[src/rtl/cntr_arb.sv]
// Shared up-counter arbitrated round-robin between two requesters.
// Each granted run counts 0..limit, pulses done, then returns the counter to IDLE.
module cntr_arb #(
    parameter int unsigned WIDTH = 4
) (
    input  logic             pulse,
    input  logic             reset,
    input  logic [1:0]       req,
    input  logic [WIDTH-1:0] lim0,
    input  logic [WIDTH-1:0] lim1,
    output logic [1:0]       gnt,
    output logic [WIDTH-1:0] o,
    output logic [1:0]       done,
    output logic             busy
);

    typedef enum logic [1:0] {
        IDLE = 2'd0,
        RUN  = 2'd1,
        DONE = 2'd2
    } state_t;

    localparam logic [WIDTH-1:0] ONE = WIDTH'(1);

    state_t           r_state;
    state_t           w_state_nx;
    logic             r_ptr;
    logic             w_ptr_nx;
    logic             r_own;
    logic             w_own_nx;
    logic [1:0]       r_gnt;
    logic [1:0]       w_gnt_nx;
    logic [1:0]       r_done;
    logic [1:0]       w_done_nx;
    logic [WIDTH-1:0] r_cnt;
    logic [WIDTH-1:0] w_cnt_nx;
    logic [WIDTH-1:0] r_lim;
    logic [WIDTH-1:0] w_lim_nx;
    logic             w_pick;
    logic             w_own_req;
    logic             w_at_lim;

    // Contention resolves by the pointer; a lone requester always wins.
    always_comb begin
        if (req == 2'b11) begin
            w_pick = r_ptr;
        end else begin
            w_pick = req[1] & ~req[0];
        end
    end

    assign w_own_req = req[r_own];
    assign w_at_lim  = (r_cnt == r_lim);

    always_ff @(posedge pulse or posedge reset) begin
        if (reset) begin
            r_state <= IDLE;
            r_ptr   <= 1'b0;
            r_own   <= 1'b0;
            r_gnt   <= '0;
            r_done  <= '0;
            r_cnt   <= '0;
            r_lim   <= '0;
        end else begin
            r_state <= w_state_nx;
            r_ptr   <= w_ptr_nx;
            r_own   <= w_own_nx;
            r_gnt   <= w_gnt_nx;
            r_done  <= w_done_nx;
            r_cnt   <= w_cnt_nx;
            r_lim   <= w_lim_nx;
        end
    end

    always_comb begin
        w_state_nx = r_state;
        w_ptr_nx   = r_ptr;
        w_own_nx   = r_own;
        w_gnt_nx   = r_gnt;
        w_done_nx  = '0;
        w_cnt_nx   = r_cnt;
        w_lim_nx   = r_lim;

        case (r_state)
            IDLE: begin
                w_gnt_nx = '0;
                if (req != 2'b00) begin
                    w_own_nx   = w_pick;
                    w_gnt_nx   = w_pick ? 2'b10 : 2'b01;
                    w_cnt_nx   = '0;
                    w_lim_nx   = w_pick ? lim1 : lim0;
                    w_state_nx = RUN;
                end
            end
            RUN: begin
                // Losing the owner's request beats reaching the limit.
                if (!w_own_req) begin
                    w_gnt_nx   = '0;
                    w_ptr_nx   = ~r_own;
                    w_state_nx = IDLE;
                end else if (w_at_lim) begin
                    w_gnt_nx   = '0;
                    w_done_nx  = r_own ? 2'b10 : 2'b01;
                    w_state_nx = DONE;
                end else begin
                    w_cnt_nx = r_cnt + ONE;
                end
            end
            DONE: begin
                w_gnt_nx   = '0;
                w_ptr_nx   = ~r_own;
                w_state_nx = IDLE;
            end
            default: begin
                w_gnt_nx   = '0;
                w_state_nx = IDLE;
            end
        endcase
    end

    assign gnt  = r_gnt;
    assign o    = r_cnt;
    assign done = r_done;
    assign busy = (r_state != IDLE);

endmodule

[config.mk]
export PLATFORM = ihp-sg13g2
export DESIGN_NAME = cntr_arb
export DESIGN_NICKNAME = d
export VERILOG_FILES = /design/src/rtl/cntr_arb.sv
export SDC_FILE = /design/constraint.sdc
export NUM_CORES = 1
export LEC_CHECK = 0
export BUFFER_PORTS_ARGS = -buffer_cell sg13g2_buf_2
export CAP_MARGIN = 20
export CORE_AREA = 35 35 98 101
export CTS_BUF_LIST = sg13g2_buf_16
export CTS_CLUSTER_SIZE = 8
export DETAILED_ROUTE_END_ITERATION = 8
export DIE_AREA = 0 0 133 136
export PLACE_DENSITY = 0.65
export SYNTH_ARGS = -nofsm -noshare
export SYNTH_HDL_FRONTEND = slang
export SYNTH_SLANG_ARGS = --single-unit
[constraint.sdc]
create_clock -name pulse -period 1.85 [get_ports pulse]
set_input_delay 0.37 -clock pulse [delete_from_list [all_inputs] [get_ports pulse]]
set_output_delay 0.37 -clock pulse [all_outputs]
set_load 0.02 [all_outputs]
# Word-level counts from Yosys, hierarchy flattened
# Index checks and enable logic that the tools add are counted.
dict set report op_classes {
  addsub 1
  n_reduce_logical 9
  eq_ne 9
  order_cmp 1
  bitwise_logic 3
  muxes 23
}
# op n
set ops {}
lappend ops {{2-bit 2-to-1 mux} 11}
lappend ops {{4-bit 2-to-1 mux} 4}
lappend ops {{2-bit != test, second input constant} 4}
lappend ops {{2-bit one-hot mux with 2 select lines} 2}
lappend ops {{4-bit one-hot mux with 2 select lines} 1}
lappend ops {{2-bit nonzero test} 4}
lappend ops {{2-bit AND reduction} 3}
lappend ops {{4-bit by 1-bit adder with 4-bit output, second input constant} 1}
lappend ops {{2-bit equality test, second input constant} 2}
lappend ops {{4-bit equality test} 1}
lappend ops {{1-bit 2-to-1 mux} 4}
lappend ops {{4-bit AND reduction} 1}
lappend ops {{3-bit != test, second input constant} 1}
lappend ops {{2-bit by 1-bit equality test with 1-bit output, second input constant} 1}
lappend ops {{2-bit logical NOT} 1}
lappend ops {{1-bit by 2-bit less-than comparator with 1-bit output, second input constant} 1}
lappend ops {{1-bit NOT} 2}
lappend ops {{1-bit one-hot mux with 2 select lines} 1}
lappend ops {{1-bit bitwise AND} 1}
dict set report word_totals {
  out_inout_bits 9
  elab_cells 53
  reg_bits 16
  input_bits 12
}

# Depth between registers and ports, before layout
# Gate-level depths: netlist (run 1).
dict set report depth {
  depth_word 6
  depth_mapped 5
  ltp_nobuf 4
}

# Least setup slack after synthesis (run 1)
# OpenSTA, ideal clock, no wires.
dict set report synth_timing {
  kind {register to register}
  from {reg r_cnt[0], in the netlist o[0]}
  to {reg r_state[0]}
  stages_incl_launch_ff 5
  setup_time_ps 118
  slack_ps 838
  required_ps 1732
  path_buffers 0
  period_less_slack_ps 1012
  t_arrival_ps 894
  cell_sequence {dfrbpq_1 xnor2_1 nand4_1 or2_1 and3_1}
}
dict set report synth_between {
  elab_chain_len 3
}
# item line
set synth_lines {}
lappend synth_lines {{from (decl)} 35} ;# logic [WIDTH-1:0] r_cnt;
lappend synth_lines {{from (signal assigned)} 70} ;# r_cnt <= w_cnt_nx;
lappend synth_lines {{4-bit equality test} 53} ;# assign w_at_lim = (r_cnt == r_lim);
lappend synth_lines {{3-bit != test (no line)} --}
lappend synth_lines {{2-bit AND reduction (no line)} --}
lappend synth_lines {{to (signal assigned)} 65} ;# r_state <= w_state_nx;
lappend synth_lines {{to (decl)} 25} ;# state_t r_state;
# Every way passes these cells.
# A chain may end at the register's enable or synchronous reset.

# Worst setup path after layout (run 1)
dict set report layout_timing {
  from {reg r_cnt[1], in the netlist o[1]}
  to {reg r_cnt[0], in the netlist o[0]}
}
dict set report layout_between {
  elab_chain_len 3
}
# item line
set layout_lines {}
lappend layout_lines {{4-bit equality test} 53}
lappend layout_lines {{2-bit != test (no line)} --}
lappend layout_lines {{4-bit AND reduction (no line)} --}
# Every way passes these cells.

==> impl_metrics.csv, run 1 <==
group,metric,value,unit
clocking,cts.clk_slew.worst_paths,0.02,ns
setup_path,setup.worst_path.class,"reg -> reg",
min_path,hold_class,"reg -> reg",
power,pwr-share-seq,43.7,%
drt,viasPerCell,6.06,
global_route,grt-ovfl-total,0,
cells_and_area,mostFrequentLayoutCell,"buf_2",
floorplanning,core,3800,µm²
floorplanning,die_w,133,µm
clocking,cts_tree,"done",
global_route,grt_pass1_vias,742,
yosys,ys_dominant_reg_cell,"dfrbpq_1",
floorplanning,rows,16,
floorplanning,fp.dieH,136,µm
global_route,grt.total_usage,2.63,%
drt,post-route-drc-count,0,
global_route,antenna_found_initial,0,
floorplanning,start_util,39.4,%
drt,ant_nets,0,
clocking,hold_buffers,0,
yosys,synthTopCellsByArea,"dfrbpq_1, nand2_1, and3_1",
clocking,clk_latency,0.13,ns
placement,io_buffers,20,
setup_path,cpPeakStageDelay,0.32,ns
clocking,htreeDepth,2,
cells_and_area,areaGrowthSynthToFinish,28.2,%
yosys,syn_area,1500,µm²
setup_path,cp_max_fo,7,
placement,routabilityCongestion,0.500,
setup_path,critical_path.top_delay_family,"simple AND/OR/NAND/NOR gates",
drt,dr.first_iter.drc_count,51,
run_status,outcome,"completed",
power,p_comb_share,26.5,%
yosys,synth_top_area_cell,"dfrbpq_1",
drt,vias,715,
yosys,synth_cell_types,22,
drt,drtPass1Iterations,4,
yosys,synthCells,91,
sta,tns,0,ns
setup_path,cp.required,1.85,ns
clocking,numCtsBuffers,5,
sta,finalCriticalPeriod,1.13,ns
yosys,syn-mean-instance-area,16.4,µm²
cells_and_area,diodes,0,
sta,min_period_over_period,60.9,%
setup_path,crit_chain,"xnor2_1 -> nand4_1 -> or2_1 -> a21oi_1",
floorplanning,tap-cell-count,0,
power,p_per_area,895,nW/µm²
yosys,synth_seq_area_share,52.4,%
sta,hold_viol_final,0,
setup_path,worst_setup_path_end_kind,"flop",
setup_path,r2r_slack,0.72,ns
sta,drv_fanout,0,
power,internal_power,0.00125,W
yosys,synth-seq-cells,16,
cells_and_area,final_cell_mix,"buf_2, dfrbpq_1, nand2_1",
sta,tightestPinTransition,0.334,ns
power,total_power,0.00172,W
sta,setup_viol,0,
floorplanning,pin_count,21,
floorplanning,design.die.area,18100,µm²
clocking,postCtsResizedCells,0,
sta,slew_viol_final,0,
placement,dp_hpwl,2620,µm
power,peakVddDrop,5490,µV
cells_and_area,final_net_count,132,
cells_and_area,drive_gt1_share,22.0,%
power,p_sw_share,27.1,%
clocking,cts_sinks,16,
power,power_switching,0.000465,W
global_route,grt_pass1_wl,4940,µm
power,p_leak,130,nW
sta,max_freq,888,MHz
sta,relSlewSlack,86.7,%
setup_path,critical_path.slowest_cell,"nand4_1",
flow_run,cap_viol_max_count,0,
sta,final.setup_skew,0.00169,ns
sta,rsz0062_at_grt,"false",
yosys,synth_top_area_share,52.4,%
drt,wirelength,3270,µm
clocking,cts_setup_buffers,0,
power,p_clk_share,29.8,%
global_route,grt_start_max_net_pins,9,
yosys,ys_warn_count,1,
setup_path,worstPathArrival,1.13,ns
clocking,clockBufferDepth,2,
setup_path,start_kind,"flop",
clocking,root_buffer,"buf_16",
setup_path,cp_num_buf_inv,0,
yosys,syn_nets,103,
drt,post_drt_wl_per_cell,27.7,µm
sequential cells by signal (all words and copies together), names as in the netlist:
register  count
gnt           2
r_state       2
r_lim         4
r_ptr         1
r_own         1
o             4
done          2
final timing paths:
check,cells after the start,start,end
setup / recovery,4,o[1],o[0]
min in group asynchronous,2,reset,r_ptr
setup reg to reg,4,o[1],o[0]
hold / removal,2,r_lim[3],r_lim[3]
hold reg to reg,2,r_lim[3],r_lim[3]
max in group asynchronous,3,reset,o[1]
routing by layer:
metal / routed length (µm) / up-vias / share of wire [%] / GRT usage [%]
Metal5: 0 / - / 0 / 0
Metal4: 57 / 0 / 1.7 / 0
Metal3: 1660 / 11 / 51 / 4.59
Metal2: 1550 / 315 / 47 / 6.11
Metal1: - / 389 / - / -
layout make-up:
type,instances,area (µm²)
sequential,16,784
timing repair buffer,23,203
clock buffer,5,227
fill,221,1880
multi-input combinational,69,679
inverter,5,27.2
stage by stage:
step | setup slack (ns) | area [µm²] | util, % | instances | hold WS, ns
floorplan | 0.838 | 1500 | - | 91 | 0.268
global placement | 0.723 | 1690 | 44.5 | 113 | 0.289
detailed placement | 0.684 | 1690 | 44.5 | 113 | 0.294
CTS | 0.723 | 1920 | 50.5 | 118 | 0.300
global route | 0.643 | 1920 | 50.5 | 118 | 0.315
finish | 0.724 | 1920 | 50.5 | 118 | 0.292
worst reg2reg max path, stage delays in order, from the launching register on:
cell	delay, ns
dfrbpq_1	0.25
xnor2_1	0.12
nand4_1	0.32
or2_1	0.22
a21oi_1	0.08
Yosys cell counts, types with 2 or more instances:
cell type   n
nor2_1      8
dfrbpq_1   16
inv_1       5
o21ai_1     4
a21oi_1     4
nand2b_1    5
a22oi_1     5
nor3_1      2
a21o_1      3
nand4_1     4
and2_1      2
nand2_1    12
xnor2_1     4
and3_1      5
nor2b_1     3
nand3_1     3
power groups by stage:
stage / Sequential (W) / Combinational, W / Clock [W]
2_1_floorplan: 0.000769 / 0.000282 / 0
3_3_place_gp: 0.000754 / 0.000442 / 0
3_5_place_dp: 0.000753 / 0.000459 / 0
4_1_cts: 0.000752 / 0.000461 / 0.000520
5_1_grt: 0.000765 / 0.000508 / 0.000533
6_report: 0.000751 / 0.000455 / 0.000512
cells by family (layout without fill, tap and decap cells):
group | after synthesis | in the layout | share of synthesized area (%)
xor+xnor | 4 | 4 | 3.88
flops | 16 | 16 | 52.4
compound gates | 17 | 17 | 12.0
simple gates | 48 | 48 | 29.5
buf+inv | 6 | 33 | 2.30
Power figures use the tool's default switching activity.
==> run 2: changes to the inputs <==
Settings changed: ABC_AREA from default to 1, CORE_AREA 35 35 98 101 to 35 35 99 102, DIE_AREA 0 0 133 136 to 0 0 134 137, PLACE_DENSITY 0.65 to 0.64.
Clock period 1.85 ns to 1.15 ns, I/O delays scaled along.
==> run 2 against run 1 <==
Compared with the run above: via count decreased by 1.3%; synthesized cell count increased by 14%; die area increased by 1.5%; total power increased by 57%; utilization increased by 0.46 points; largest cell class unchanged; largest power group unchanged.
==> impl_metrics.csv, run 2 <==
group,metric,value,unit
yosys,synth-seq-cells,16,
clocking,clk_latency,0.13,ns
setup_path,reg2reg_to,"o[3]",
global_route,grt_pass1_wl,4700,µm
setup_path,worst_setup_path_end_kind,"flop",
sta,setup_viol,0,
setup_path,r2r_cells,7,
cells_and_area,diodes,0,
power,p_leak,129,nW
placement,io_buffers,20,
power,p_clk_share,30.3,%
yosys,syn_nets,116,
cells_and_area,fillers,234,
clocking,hold_buffers,0,
clocking,cts_tree,"done",
power,peakVddDrop,6100,µV
cells_and_area,utilization,50.9,%
placement,dp_hpwl,2510,µm
drt,dr.first_iter.drc_count,7,
yosys,ys_warn_count,1,
clocking,postCtsResizedCells,0,
sta,slew_viol_final,0,
floorplanning,fp.dieH,137,µm
setup_path,setup.worst_path.class,"reg -> reg",
global_route,grt_start_max_net_pins,9,
clocking,clockBufferDepth,2,
yosys,synthTopCellsByArea,"dfrbpq_1, nand2_1, nand3_1",
power,p_comb_share,26.3,%
yosys,syn-mean-instance-area,14.8,µm²
setup_path,worstPathArrival,0.94,ns
yosys,synth_common_cells,"nand2_1, dfrbpq_1, nand3_1",
cells_and_area,areaGrowthSynthToFinish,27.8,%
clocking,numCtsBuffers,5,
clocking,cts_setup_buffers,0,
min_path,hold_start,"lim0[1]",
sta,final.setup_skew,0.000912,ns
global_route,antenna_found_initial,0,
global_route,grt.total_usage,2.30,%
setup_path,r2r-start,"o[2]",
yosys,synth_seq_area_share,50.9,%
sta,finalCriticalPeriod,0.928,ns
global_route,grt-ovfl-total,0,
placement,routabilityCongestion,0.512,
run_status,outcome,"completed",
setup_path,cp_max_fo,6,
min_path,hold_class,"in -> reg",
sta,rsz0062_at_grt,"false",
setup_path,cp-startpoint,"o[2]",
clocking,cts_sinks,16,
floorplanning,design.die.area,18400,µm²
drt,post_drt_wl_per_cell,22.6,µm
sta,relSlewSlack,90.3,%
yosys,ys_dominant_reg_cell,"dfrbpq_1",
power,pwr-share-seq,43.4,%
sta,hold_viol_final,0,
min_path,holdPathEnd,"r_lim[1]",
clocking,root_buffer,"buf_16",
global_route,grt_pass1_vias,758,
clocking,cts.clk_slew.worst_paths,0.02,ns
yosys,synth_top_area_share,50.9,%
yosys,synthCells,104,
floorplanning,pin_count,21,
sta,tightestPinTransition,0.242,ns
sta,max_freq,1080,MHz
setup_path,r2r_slack,0.22,ns
sta,tns,0,ns
drt,vias,706,
power,internal_power,0.00196,W
floorplanning,tap-cell-count,0,
yosys,syn_area,1540,µm²
cells_and_area,mostFrequentLayoutCell,"nand2_1",
cells_and_area,drive_gt1_share,25.0,%
sta,min_period_over_period,80.7,%
drt,wirelength,2990,µm
min_path,holdPathStages,3,
drt,viasPerCell,5.35,
yosys,synth_cell_types,18,
setup_path,start_kind,"flop",
yosys,synth_most_common_cell,"nand2_1",
power,power_switching,0.000732,W
floorplanning,core,3860,µm²
power,p_sw_share,27.2,%
floorplanning,start_util,39.8,%
setup_path,cp.required,1.16,ns
cells_and_area,final_net_count,146,
floorplanning,rows,16,
drt,drtPass1Iterations,3,
flow_run,cap_viol_max_count,0,
floorplanning,die_w,134,µm
drt,post-route-drc-count,0,
drt,ant_nets,0,
clocking,htreeDepth,2,
yosys,synth_top_area_cell,"dfrbpq_1",
sta,drv_fanout,0,
cells_and_area,final_cell_mix,"nand2_1, buf_2, dfrbpq_1",
power,p_per_area,1370,nW/µm²
[run 2: logic make-up after synthesis]
logic type	after synthesis	share of synthesized area, %
xor gates and xnor gates	7	6.60
DFF	16	50.9
AOI/OAI and AO/OA	13	8.37
and+or+nand+nor	53	28.4
buffers and inverters	15	5.66
[run 2: worst max path at each step]
stage          endpoint  slack [ns]  cells after the start
6_report           o[3]        0.22                      7
5_1_grt            o[3]        0.11                      7
4_1_cts            o[3]        0.21                      6
3_5_place_dp       o[3]        0.18                      5
3_3_place_gp       o[1]        0.20                      5
2_1_floorplan      o[0]        0.29                      7
[run 2: area by class of cell]
cell class / instances / area (µm²) / area share, %
sequential: 16 / 784 / 39.9
multi-input combinational: 73 / 668 / 33.9
inverter: 14 / 78.0 / 3.97
timing repair buffer: 24 / 210 / 10.7
clock buffer: 5 / 227 / 11.5
[run 2: metal layers]
metal   routed length [µm]  GRT usage [%]
Metal5                   0              0
Metal4                  17              0
Metal3                1400           4.04
Metal2                1570           5.26
[run 2: worst max-delay path, stage by stage, from the launching register on]
cell and delay (ns):
dfrbpq_1 0.24, xnor2_1 0.13, inv_1 0.06, nor2_2 0.05, nand2_1 0.10, nand2_2 0.09, nand3_1 0.10, nand2_1 0.05
[run 2: through the flow]
stage / total power [W] / hold WS, ns / setup WS (ns) / cell area (µm²) / instances
floorplan: 0.00167 / 0.272 / 0.294 / 1540 / 104
global placement: 0.00188 / 0.291 / 0.198 / 1740 / 127
detailed placement: 0.00190 / 0.291 / 0.177 / 1740 / 127
CTS: 0.00272 / 0.268 / 0.215 / 1970 / 132
global route: 0.00284 / 0.282 / 0.109 / 1970 / 132
finish: 0.00269 / 0.274 / 0.222 / 1970 / 132
[run 2: power by group through the flow]
stage	clock [W]	sequential [W]	combinational, W
2_1_floorplan	0	0.00119	0.000483
3_3_place_gp	0	0.00117	0.000709
3_5_place_dp	0	0.00118	0.000722
4_1_cts	0.000825	0.00117	0.000724
5_1_grt	0.000841	0.00119	0.000811
6_report	0.000815	0.00117	0.000709
==> run 3: changes to the inputs <==
Settings changed: ABC_AREA 1 to 0, CORE_AREA 35 35 99 102 to 35 35 98 101, DIE_AREA 0 0 134 137 to 0 0 133 136, PLACE_DENSITY 0.64 to 0.65.
Clock period 1.15 ns to 0.9 ns, I/O delays scaled along.
==> run 3 against run 2 <==
Compared with the run above: maximum frequency up 7.3%; via count up 7.4%; utilization up 4.9 points; first-iteration DRC count rose to 3.6 times the previous value; worst setup slack worse by 0.19 ns; non-clock buffer count up 20; die area down 1.5%; total power up 40%; combinational power up 66%; routed wire length up 13%; clock skew up 0.00095 ns; sequential share of layout area down 2.4 points; critical path type unchanged.
==> impl_metrics.csv, run 3 (synthesis gave the netlist of run 1 again) <==
group,metric,value,unit
sta,min_period_over_period,96.1,%
floorplanning,rows,16,
setup_path,cp.required,0.92,ns
floorplanning,pin_count,21,
global_route,grt_start_max_net_pins,9,
clocking,cts.clk_slew.worst_paths,0.02,ns
setup_path,setup.worst_path.class,"reg -> reg",
sta,final.setup_skew,0.00186,ns
placement,placed_cell_area,1850,µm²
placement,io_buffers,20,
sta,slew_viol_final,0,
setup_path,crit_chain,"xnor2_1 -> nand4_1 -> buf_2 -> or2_1 -> and3_1",
sta,relSlewSlack,92.1,%
setup_path,worst_setup_path_end_kind,"flop",
cells_and_area,diodes,0,
floorplanning,tap-cell-count,0,
cells_and_area,final_cell_mix,"buf_2, buf_1, nand2_1",
sta,setup_slack,0.0355,ns
clocking,cts_sinks,16,
power,p_clk_share,28.5,%
floorplanning,die_w,133,µm
setup_path,start_kind,"flop",
drt,post_drt_wl_per_cell,23.8,µm
power,pwr-share-seq,40.1,%
cells_and_area,areaGrowthSynthToFinish,41.9,%
drt,wirelength,3380,µm
power,p_per_area,1770,nW/µm²
cells_and_area,drive_gt1_share,28.9,%
clocking,clk_latency,0.13,ns
drt,vias,758,
cells_and_area,final_area,2120,µm²
setup_path,cp_max_fo,6,
floorplanning,core,3800,µm²
placement,preCtsSetupSlack,-0.0218,ns
drt,viasPerCell,5.34,
floorplanning,design.die.area,18100,µm²
setup_path,cpPeakStageDelay,0.18,ns
sta,setup_viol,0,
sta,drv_fanout,0,
power,power_switching,0.00101,W
sta,tightestPinTransition,0.199,ns
clocking,htreeDepth,2,
drt,post-route-drc-count,0,
power,p_leak,121,nW
sta,hold_viol_final,0,
global_route,grt_pass1_vias,775,
power,peakVddDrop,21500,µV
cells_and_area,final_net_count,153,
cells_and_area,mostFrequentLayoutCell,"buf_2",
global_route,antenna_found_initial,0,
clocking,cts_tree,"done",
cells_and_area,fillers,213,
floorplanning,fp.dieH,136,µm
clocking,clockBufferDepth,2,
run_status,outcome,"completed",
drt,drtPass1Iterations,4,
placement,routabilityCongestion,0.489,
flow_run,cap_viol_max_count,0,
placement,dp_hpwl,2840,µm
drt,dr.first_iter.drc_count,25,
global_route,grt-ovfl-total,0,
min_path,hold_class,"in -> reg",
clocking,root_buffer,"buf_16",
cells_and_area,utilization,55.9,%
setup_path,critical_path.slowest_cell,"dfrbpq_1",
global_route,grt_pass1_wl,5090,µm
sta,rsz0062_at_grt,"true",
clocking,numCtsBuffers,5,
global_route,grt.total_usage,2.62,%
sta,finalCriticalPeriod,0.865,ns
power,p_sw_share,26.8,%
power,internal_power,0.00275,W
setup_path,worstPathArrival,0.88,ns
sta,max_freq,1160,MHz
power,p_comb_share,31.4,%
floorplanning,start_util,39.4,%
drt,ant_nets,0,
==> run 3: metal layers <==
layer	wire (µm)	vias to the layer above	GRT usage (%)	share of wire, %
Metal5	0	-	0	0
Metal4	44	0	0	1.3
Metal2	1920	317	6.62	57
Metal3	1420	8	4.16	42
Metal1	-	433	-	-
==> run 3: path summary, 6_finish.rpt <==
check                      startpoint          to  slack (ns)  depth (start not counted)
min in group asynchronous       reset       r_own        0.28                          2
min                           lim0[2]    r_lim[2]        0.24                          3
max                          r_lim[3]  r_state[0]        0.04                          5
min reg2reg                  r_lim[3]    r_lim[3]        0.29                          2
max in group asynchronous       reset      gnt[0]        0.36                          3
max reg2reg                  r_lim[3]  r_state[0]        0.04                          5
==> run 3: what timing repair did <==
| item | CTS | global route |
|---|---|---|
| endpoints found under the hold margin | 0 | 0 |
| setup endpoints to repair | 2 | 9 |
| hold buffers | 0 | 0 |
| pin swaps | 1 | 6 |
| resized for setup | 1 | 5 |
| setup buffers | 1 | 1 |
==> run 3: power by group through the flow <==
stage | clock (W) | sequential (W) | combinational, W
floorplan | 0 | 0.00159 | 0.000581
global placement | 0 | 0.00150 | 0.00112
detailed placement | 0 | 0.00151 | 0.00115
CTS | 0.00109 | 0.00151 | 0.00119
global route | 0.00111 | 0.00154 | 0.00130
finish | 0.00107 | 0.00151 | 0.00118
==> run 3: metrics by stage <==
stage               std cells  total power [W]  TNS (ns)  hold slack, ns
floorplan                  91          0.00217    -0.143           0.268
global placement          132          0.00262   -0.0220           0.282
detailed placement        132          0.00266   -0.0218           0.287
CTS                       141          0.00378         0           0.235
global route              142          0.00395   -0.0550           0.246
finish                    142          0.00376         0           0.241
==> run 3: critical path: cells and delay by family, from the launching register on <==
family        cells  cell delay, ns
flops             1            0.18
buf+inv           1            0.12
simple gates      3            0.35
xor+xnor          1            0.10
==> run 3: layout make-up <==
cell class,count,area [µm²],area share [%]
Multi-Input combinational cell,69,686,32.3
Timing Repair Buffer,44,372,17.5
Clock buffer,5,227,10.7
Clock inverter,3,16.3,0.769
Inverter,5,27.2,1.28
Sequential cell,16,797,37.5
